--- config.mk ---
export PLATFORM = ihp-sg13g2
export DESIGN_NAME = lcd_msg_sequencer
export DESIGN_NICKNAME = d
export VERILOG_FILES = /design/src/rtl/lcd_msg_sequencer.sv
export SDC_FILE = /design/constraint.sdc
export NUM_CORES = 1
export LEC_CHECK = 0
export BUFFER_PORTS_ARGS = -buffer_cell sg13g2_buf_2
export CAP_MARGIN = 20
export CORE_UTILIZATION = 50
export CTS_CLUSTER_SIZE = 4
export DETAILED_ROUTE_END_ITERATION = 10
export PLACE_DENSITY = 0.79
export SLEW_MARGIN = 10
export SYNTH_ARGS = -nofsm -noshare
export SYNTH_HDL_FRONTEND = slang
export SYNTH_SLANG_ARGS = --single-unit
--- constraint.sdc ---
create_clock -name i_clk -period 2.2 [get_ports i_clk]
set_input_delay 0.22 -clock i_clk [delete_from_list [all_inputs] [get_ports i_clk]]
set_output_delay 0.22 -clock i_clk [all_outputs]
set_load 0.02 [all_outputs]
--- src/rtl/lcd_msg_sequencer.sv ---
// rtl/lcd_msg_sequencer.sv - HD44780 16x2 LCD writer: power-up wait, init commands, then message ROM bytes.
module lcd_msg_sequencer #(
  parameter int POWERUP_CYC     = 750000,
  parameter int SETUP_CYC       = 4,
  parameter int EN_HIGH_CYC     = 16,
  parameter int DELAY_CYC       = 2000,
  parameter int CLEAR_DELAY_CYC = 82000,
  parameter int LINE_LEN        = 16,
  parameter int MSG_LEN         = 32
) (
  input  logic        i_clk,
  input  logic        i_rst_n,
  input  logic        i_start,
  output logic [5:0]  o_rom_addr,
  input  logic [31:0] i_rom_data,
  output logic [7:0]  o_lcd_data,
  output logic        o_lcd_rs,
  output logic        o_lcd_rw,
  output logic        o_lcd_en,
  output logic        o_lcd_on,
  output logic        o_busy,
  output logic        o_done
);

  localparam int MAX_A   = (POWERUP_CYC > CLEAR_DELAY_CYC) ? POWERUP_CYC : CLEAR_DELAY_CYC;
  localparam int MAX_B   = (DELAY_CYC > EN_HIGH_CYC) ? DELAY_CYC : EN_HIGH_CYC;
  localparam int MAX_C   = (SETUP_CYC > MAX_B) ? SETUP_CYC : MAX_B;
  localparam int MAX_CYC = (MAX_A > MAX_C) ? MAX_A : MAX_C;
  localparam int CNT_W   = $clog2(MAX_CYC + 1);

  localparam logic [CNT_W-1:0] PWR_LAST   = CNT_W'(POWERUP_CYC - 1);
  localparam logic [CNT_W-1:0] SETUP_LAST = CNT_W'(SETUP_CYC - 1);
  localparam logic [CNT_W-1:0] EN_LAST    = CNT_W'(EN_HIGH_CYC - 1);
  localparam logic [CNT_W-1:0] DLY_LAST   = CNT_W'(DELAY_CYC - 1);
  localparam logic [CNT_W-1:0] CLR_LAST   = CNT_W'(CLEAR_DELAY_CYC - 1);

  localparam logic [5:0] LINE_END = 6'(LINE_LEN - 1);
  localparam logic [5:0] MSG_END  = 6'(MSG_LEN - 1);

  // Step index walks the byte stream; steps 5 and 7 repeat once per character.
  localparam logic [2:0] ST_FUNC_SET  = 3'd0;
  localparam logic [2:0] ST_DISP_ON   = 3'd1;
  localparam logic [2:0] ST_CLEAR     = 3'd2;
  localparam logic [2:0] ST_ENTRY     = 3'd3;
  localparam logic [2:0] ST_LINE1     = 3'd4;
  localparam logic [2:0] ST_CHAR1     = 3'd5;
  localparam logic [2:0] ST_LINE2     = 3'd6;
  localparam logic [2:0] ST_CHAR2     = 3'd7;

  typedef enum logic [2:0] {
    S_PWR_WAIT,
    S_LOAD,
    S_SETUP,
    S_EN_HI,
    S_WAIT,
    S_DONE
  } state_t;

  state_t           r_state;
  logic [CNT_W-1:0] r_cnt;
  logic [2:0]       r_step;
  logic [5:0]       r_rom_addr;
  logic [7:0]       r_lcd_data;
  logic             r_lcd_rs;
  logic             r_lcd_en;
  logic             r_lcd_on;
  logic             r_busy;
  logic             r_done;

  logic       w_step_is_char;
  logic [7:0] w_cmd_byte;
  logic       w_wait_last;
  logic       w_unused_rom;

  assign w_step_is_char = (r_step == ST_CHAR1) || (r_step == ST_CHAR2);
  assign w_unused_rom   = ^i_rom_data[31:8];

  always_comb begin
    w_cmd_byte = 8'h00;
    case (r_step)
      ST_FUNC_SET: w_cmd_byte = 8'h38;
      ST_DISP_ON:  w_cmd_byte = 8'h0C;
      ST_CLEAR:    w_cmd_byte = 8'h01;
      ST_ENTRY:    w_cmd_byte = 8'h06;
      ST_LINE1:    w_cmd_byte = 8'h80;
      ST_LINE2:    w_cmd_byte = 8'hC0;
      default:     w_cmd_byte = 8'h00;
    endcase
  end

  // Clear-display needs the long settle time; a character 0x01 does not.
  assign w_wait_last = (r_lcd_data == 8'h01 && !r_lcd_rs) ? (r_cnt == CLR_LAST)
                                                          : (r_cnt == DLY_LAST);

  always_ff @(posedge i_clk or negedge i_rst_n) begin
    if (!i_rst_n) begin
      r_state    <= S_PWR_WAIT;
      r_cnt      <= '0;
      r_step     <= ST_FUNC_SET;
      r_rom_addr <= 6'd0;
      r_lcd_data <= 8'h00;
      r_lcd_rs   <= 1'b0;
      r_lcd_en   <= 1'b0;
      r_lcd_on   <= 1'b0;
      r_busy     <= 1'b1;
      r_done     <= 1'b0;
    end else begin
      r_lcd_on <= 1'b1;
      case (r_state)
        S_PWR_WAIT: begin
          if (r_cnt == PWR_LAST) begin
            r_cnt   <= '0;
            r_state <= S_LOAD;
          end else begin
            r_cnt <= r_cnt + 1'b1;
          end
        end
        S_LOAD: begin
          r_lcd_data <= w_step_is_char ? i_rom_data[7:0] : w_cmd_byte;
          r_lcd_rs   <= w_step_is_char;
          r_cnt      <= '0;
          r_state    <= S_SETUP;
        end
        S_SETUP: begin
          if (r_cnt == SETUP_LAST) begin
            r_cnt    <= '0;
            r_lcd_en <= 1'b1;
            r_state  <= S_EN_HI;
          end else begin
            r_cnt <= r_cnt + 1'b1;
          end
        end
        S_EN_HI: begin
          if (r_cnt == EN_LAST) begin
            r_cnt    <= '0;
            r_lcd_en <= 1'b0;
            r_state  <= S_WAIT;
          end else begin
            r_cnt <= r_cnt + 1'b1;
          end
        end
        S_WAIT: begin
          if (w_wait_last) begin
            r_cnt <= '0;
            case (r_step)
              ST_CHAR1: begin
                r_rom_addr <= r_rom_addr + 6'd1;
                if (r_rom_addr == LINE_END) r_step <= ST_LINE2;
                r_state <= S_LOAD;
              end
              ST_CHAR2: begin
                if (r_rom_addr == MSG_END) begin
                  r_busy  <= 1'b0;
                  r_done  <= 1'b1;
                  r_state <= S_DONE;
                end else begin
                  r_rom_addr <= r_rom_addr + 6'd1;
                  r_state    <= S_LOAD;
                end
              end
              default: begin
                r_step  <= r_step + 3'd1;
                r_state <= S_LOAD;
              end
            endcase
          end else begin
            r_cnt <= r_cnt + 1'b1;
          end
        end
        S_DONE: begin
          if (i_start) begin
            r_busy     <= 1'b1;
            r_done     <= 1'b0;
            r_rom_addr <= 6'd0;
            r_step     <= ST_LINE1;
            r_cnt      <= '0;
            r_state    <= S_LOAD;
          end
        end
        default: begin
          r_cnt   <= '0;
          r_state <= S_PWR_WAIT;
        end
      endcase
    end
  end

  assign o_rom_addr = r_rom_addr;
  assign o_lcd_data = r_lcd_data;
  assign o_lcd_rs   = r_lcd_rs;
  assign o_lcd_rw   = 1'b0;
  assign o_lcd_en   = r_lcd_en;
  assign o_lcd_on   = r_lcd_on;
  assign o_busy     = r_busy;
  assign o_done     = r_done;

endmodule

==> run metrics, run 1 <==
run status completed; postcts setup bufs 0; max-fanout violation count 0; clock root buffer buf_4; worst vdd ir roughly 3500 uV; Peak Freq roughly 600 MHz; most frequent cells in the layout o21ai_1, dfrbpq_1, buf_2; Critical Path Source Type flop; core area 9117 sq um; synthesized area 4694 sq um; CP arrival approximately 1800 ps; largest net degree at the start of global routing 9; post-synthesis compound-gate area fraction 16.35%; Tot GR Track Use under 10%; WL/cell 24.10 um; Clock Latency Late Sink 230 ps; combinational family with the most area after synthesis simple AND/OR/NAND/NOR gates; layout overhead on the synthesized area 9.625%; Die W approximately 130 um; post-route ant nets 0; XOR/XNOR Fraction of Synth Area 3.711%; hold crit path type in -> reg; post-synthesis cell count 303; Final Hold Viols 0; multi-input logic area 2312 sq um; grt ovf 0; Synthesized Nets between 300 and 400; net switching power 193.0 uW; min Tclk post-route about 1700 ps; # diodes 0; HPWL Detailed around 6.5 mm; unrepaired setup endpoints after global routing no; Via-to-Cell Ratio ~6.6; Setup Viol. Count Final 0; Initial DRC Count between 150 and 200; H-tree depth 3; required time of the critical path 2300 ps; Clock Tree Buf Depth 2; Worst Skew roughly 7.0 ps; initial antenna violation count 0; hold_buf cts 0; Final period util about three quarters; cts repair resizes 0; Synth warnings 1; vias post-DR ~2.3k; syn_area_per_cell around 15 sq um; max_cap viols 0; setup TNS 0 ps; Least-Margin Pin Slew 369.6 ps; number of buffers created by CTS 9; Clock transition at path regs ~50 ps; top_reg_cell synth dfrbpq_1; clock network power share between 20 and 25%; Sink Count 45; Layout Nets 384; Leakage about 270 nW; Worst Path Max Fanout 6; Total Die Area around 17,000 sq um; Int Power about 1.2 mW; # rows 25; fraction of layout cells with a size suffix above 1 13.14%; first-pass GRT wire length about 14 mm; Max-slew headroom 85.26%; # port buffers 29; final-layout fill cell count 507; pre-CTS setup slack about 520 ps; Die H ~130 um; register bit count reported by yosys 45; post-synthesis sequential area ratio 46.97%; Critical Path End Type flop; DRC Markers 0; PnR worst setup slack between 500 and 600 ps; initial core utilization 51.48%; io pins 55; Logic pwr share 1.5%; DRT Pass-1 Iters 4; number of global-route vias before repair 2,251; Setup CP Type reg -> reg; Core Util, Final a little under three fifths; Simple-Gate Fraction of Synth Area approximately a quarter; final WL approximately 8.4 mm; PD cells between 200 and 300 nW/um^2; Final Cell Area 5146 sq um; Netlist cell types 33; FF/Latch Area 2205 sq um; Final Wtd Congestion around 0.47; tap cells 0; sw frac a little over an eighth; Placed Area ~5000 sq um; fin. max-slew vios 0; Sequential Power Share around three quarters; mux contribution to synthesized area 2.706%; CTS tree built
-- worst max-delay path, stage by stage (launching register included) --
cell	delay (ps)
dfrbpq_1	240
nand4_1	280
buf_1	160
nor4_2	250
nor2b_2	250
nand4_1	180
xor2_1	130
nor2_1	60
-- per-stage QoR --
step | hold slack (ps) | cells | total power [mW]
after floorplan | 283.7 | 303 | 1.104
after global placement | 281.1 | 338 | 1.123
after detailed placement | 287.9 | 338 | 1.123
after CTS | 200.9 | 350 | 1.451
after global routing | 204.1 | 350 | 1.480
final | 213.7 | 350 | 1.442
-- worst paths after layout --
kind / from / endpoint / slack [ps] / cells past startpoint
max: r_cnt[3]$_DFFE_PN0P_ / r_cnt[17]$_DFFE_PN0P_ / 530 / 7
min in group asynchronous: i_rst_n / o_lcd_on$_DFF_PN0_ / 220 / 1
min reg2reg: o_lcd_en$_DFFE_PN0P_ / o_lcd_en$_DFFE_PN0P_ / 300 / 2
max in group asynchronous: i_rst_n / r_cnt[3]$_DFFE_PN0P_ / 1460 / 3
min: i_rom_data[4] / o_lcd_data[4]$_DFFE_PN0P_ / 210 / 3
max reg2reg: r_cnt[3]$_DFFE_PN0P_ / r_cnt[17]$_DFFE_PN0P_ / 530 / 7
-- synth_stat cells, types with 3 or more instances --
cell,number,share of area (%)
dfrbpq_1,45,47
o21ai_1,45,8.7
nand2_1,29,4.5
nor2_1,25,3.9
inv_1,16,1.9
nand3_1,15,2.9
a21oi_1,13,2.5
nand4_1,10,2.3
and2_1,9,1.7
buf_1,8,1.2
nor3_1,8,1.5
xor2_1,8,2.5
a21o_1,7,1.9
mux2_1,7,2.7
a22oi_1,6,1.4
nor2b_1,6,1.2
and4_1,5,1.5
nand2b_1,5,0.97
nand3b_1,5,1.4
and3_1,4,1.1
nor4_1,4,0.93
xnor2_1,4,1.2
a21oi_2,3,0.93
a221oi_1,3,0.93
or2_1,3,0.58
-- cell type report --
cell class	count	share of cell area (%)
clock buffer	9	2.539
clock inverter	3	0.3173
inverter	16	1.693
multi-input combinational	230	44.92
sequential	45	42.84
tie	2	0.2821
timing repair buffer	45	7.405
-- state kept, by name, indices dropped and copies added, names as in the netlist, 3 cells and up --
| signal | count |
|---|---|
| r_state | 3 |
| r_step | 3 |
| o_lcd_data | 8 |
| o_rom_addr | 6 |
| r_cnt | 20 |
-- cells by family after synthesis --
group	Yosys count
flip-flops	45
buffers and inverters	26
XOR/XNOR	12
AND/OR/NAND/NOR	134
AO/OA/AOI/OAI	77
multiplexers	7
other	2
-- power by group through the flow --
| stage | clock [mW] | combinational (mW) | sequential [mW] |
|---|---|---|---|
| final | 0.333 | 0.0215 | 1.09 |
| after global routing | 0.371 | 0.0242 | 1.09 |
| after CTS | 0.342 | 0.0220 | 1.09 |
| after detailed placement | 0 | 0.0220 | 1.10 |
| after global placement | 0 | 0.0217 | 1.10 |
| after floorplan | 0 | 0.00184 | 1.10 |
-- per-layer routing --
layer | GRT usage [%] | up-vias | wire length (um)
Metal5 | 0 | - | 0
Metal4 | 0 | 0 | 271
Metal3 | 10.51 | 65 | 3698
Metal2 | 18.13 | 1061 | 4465
Metal1 | - | 1197 | -
Power figures use the tool's default switching activity.
==> run 2, diff against run 1 <==
Clock period 2.2 ns to 1.7 ns, I/O delays scaled along.
==> run metrics, run 2 (synthesized netlist as in run 1, its figures left out) <==
# diodes 0 (unchanged); layout overhead on the synthesized area 9.973% (was 9.625%); Worst Skew 7.182 ps (was 7.043 ps); post-route ant nets 0 (unchanged); initial core utilization 51.48% (unchanged); Logic pwr share 1.5% (about the same); Max-slew headroom 83.32% (was 85.26%); Post-Layout Cell Count 352 (was 350); Clock transition at path regs 50 ps (about the same); hold crit path type in -> reg (unchanged); multi-input logic area 2312 sq um (unchanged); Metal3 WL 3.614 mm (was 3.698 mm); hold_buf cts 0 (unchanged); final WL 8.185 mm (was 8.435 mm); cts repair resizes 0 (unchanged); WL/cell 23.25 um (was 24.10 um); Initial DRC Count 156 (was 172); clock network power share 23.1% (about the same); max-fanout violation count 0 (unchanged); FF/Latch Area 2205 sq um (unchanged); Leakage 273.2 nW (was 271.0 nW); CTS tree built (unchanged); worst hold slack 149.1 ps (was 213.7 ps); Critical Path End Type flop (unchanged); Layout Nets 386 (was 384); # rows 25 (unchanged); Largest register FFs 20 (unchanged); grt ovf 0 (unchanged); Final period util 91.83% (was 75.72%); Clock Latency Late Sink 230 ps (about the same); max incr delay on CP 260 ps (was 280 ps); Total Die Area 17,400 sq um (unchanged); Int Power 1.615 mW (was 1.248 mW); Peak Freq 640.6 MHz (was 600.3 MHz); Critical Path Source Type flop (unchanged); DRT Pass-1 Iters 4 (unchanged); largest net degree at the start of global routing 9 (unchanged); Die W 131.9 um (unchanged); Worst Path Max Fanout 6 (unchanged); H-tree depth 3 (unchanged); Sink Count 45 (unchanged); Setup CP Type reg -> reg (unchanged); Metal4 WL 188 um (was 271 um); run status completed (unchanged); Via-to-Cell Ratio 6.523 (was 6.637); final-layout fill cell count 489 (was 507); max_cap viols 0 (unchanged); min Tclk post-route 1561 ps (was 1666 ps); number of buffers created by CTS 9 (unchanged); HPWL Detailed 6.298 mm (was 6.479 mm); Least-Margin Pin Slew 418.3 ps (was 369.6 ps); WL Metal2 4.306 mm (was 4.465 mm); tap cells 0 (unchanged); Tot GR Track Use 6.810% (was 6.921%); core area 9117 sq um (unchanged); Most flops, register r_cnt (unchanged); Setup Viol. Count Final 0 (unchanged); Die H 131.9 um (unchanged); total power 1.866 mW (was 1.442 mW); Sequential Power Share 75.4% (about the same); PD cells 361.5 nW/um^2 (was 280.1 nW/um^2); fraction of layout cells with a size suffix above 1 13.35% (was 13.14%); net switching power 250.2 uW (was 193.0 uW); Critical Path, Cell by Cell nand4_1, buf_1, nor4_2, nor2b_2, nand4_1, xor2_1, nor2_1 (unchanged); DR top layer Metal5 (was Metal4); number of global-route vias before repair 2,380 (was 2,251); # port buffers 29 (unchanged); clock root buffer buf_4 (unchanged); sw frac 13.41% (was 13.39%); Final Wtd Congestion 0.4788 (was 0.4747); fin. max-slew vios 0 (unchanged); Crit path top cell by count nand4_1 (unchanged); slowest cell on the critical path nor4_2 (was nand4_1); io pins 55 (unchanged); initial antenna violation count 0 (unchanged); DRC Markers 0 (unchanged); first-pass GRT wire length 13.72 mm (was 13.92 mm); unrepaired setup endpoints after global routing no (unchanged); CP arrival 1660 ps (was 1770 ps); vias post-DR 2,296 (was 2,323); CP Buf/Inv Count 1 (unchanged); setup TNS 0 ps (unchanged); worst vdd ir 2884 uV (was 3455 uV); required time of the critical path 1800 ps (was 2300 ps); Top delay family on crit path simple AND/OR/NAND/NOR gates (unchanged); Clock Tree Buf Depth 2 (unchanged); DP Cell Count 340 (was 338); most frequent cells in the layout o21ai_1, dfrbpq_1, buf_2 (unchanged); Final Hold Viols 0 (unchanged); postcts setup bufs 0 (unchanged)
==> run 2: cell count changes in the layout (fill, tap and decap cells not counted), sizes merged <==
| cell | before | now |
|---|---|---|
| buf | 54 | 56 |
==> run 2: final timing paths <==
kind	startpoint	endpoint	slack, ps	cells after the start
setup / recovery	r_cnt[1]$_DFFE_PN0P_	r_cnt[17]$_DFFE_PN0P_	140	7
hold / removal	i_rom_data[4]	o_lcd_data[4]$_DFFE_PN0P_	150	3
min in group asynchronous	i_rst_n	o_rom_addr[1]$_DFFE_PN0P_	200	1
setup reg to reg	r_cnt[1]$_DFFE_PN0P_	r_cnt[17]$_DFFE_PN0P_	140	7
max in group asynchronous	i_rst_n	r_cnt[10]$_DFFE_PN0P_	1090	3
hold reg to reg	o_lcd_en$_DFFE_PN0P_	o_lcd_en$_DFFE_PN0P_	300	2
==> run 2: through the flow <==
stage / util, % / setup WS [ps] / instance area (sq um)
6_report: 56.62 / 138.9 / 5162
2_1_floorplan: - / 285.9 / 4694
5_1_grt: 56.62 / 12.36 / 5162
4_1_cts: 56.62 / 153.6 / 5162
3_3_place_gp: 55.01 / 200.9 / 5015
3_5_place_dp: 55.01 / 181.0 / 5015
==> run 2: power groups by stage <==
| stage | combinational, mW | sequential (mW) | clock, mW |
|---|---|---|---|
| 3_5_place_dp | 0.0289 | 1.43 | 0 |
| 5_1_grt | 0.0312 | 1.40 | 0.490 |
| 3_3_place_gp | 0.0284 | 1.43 | 0 |
| 6_report | 0.0280 | 1.41 | 0.431 |
| 4_1_cts | 0.0288 | 1.41 | 0.447 |
| 2_1_floorplan | 0.00238 | 1.43 | 0 |
==> run 2: per-layer routing <==
layer | vias up | global-route usage, %
Metal5 | - | 0
Metal4 | 5 | 0.02711
Metal3 | 35 | 10.65
Metal2 | 1045 | 17.40
Metal1 | 1211 | -
==> run 2: cell type report <==
cell class,instances,share of cell area [%]
Timing Repair Buffer,47,7.698
Inverter,16,1.687
Clock inverter,3,0.3163
Tie cell,2,0.2812
Clock buffer,9,2.531
Sequential cell,45,42.71
Multi-Input combinational cell,230,44.78
==> run 2: worst min-delay path, cell delays in order <==
cell and delay (ps):
buf_2 60, a21oi_1 70, o21ai_1 50
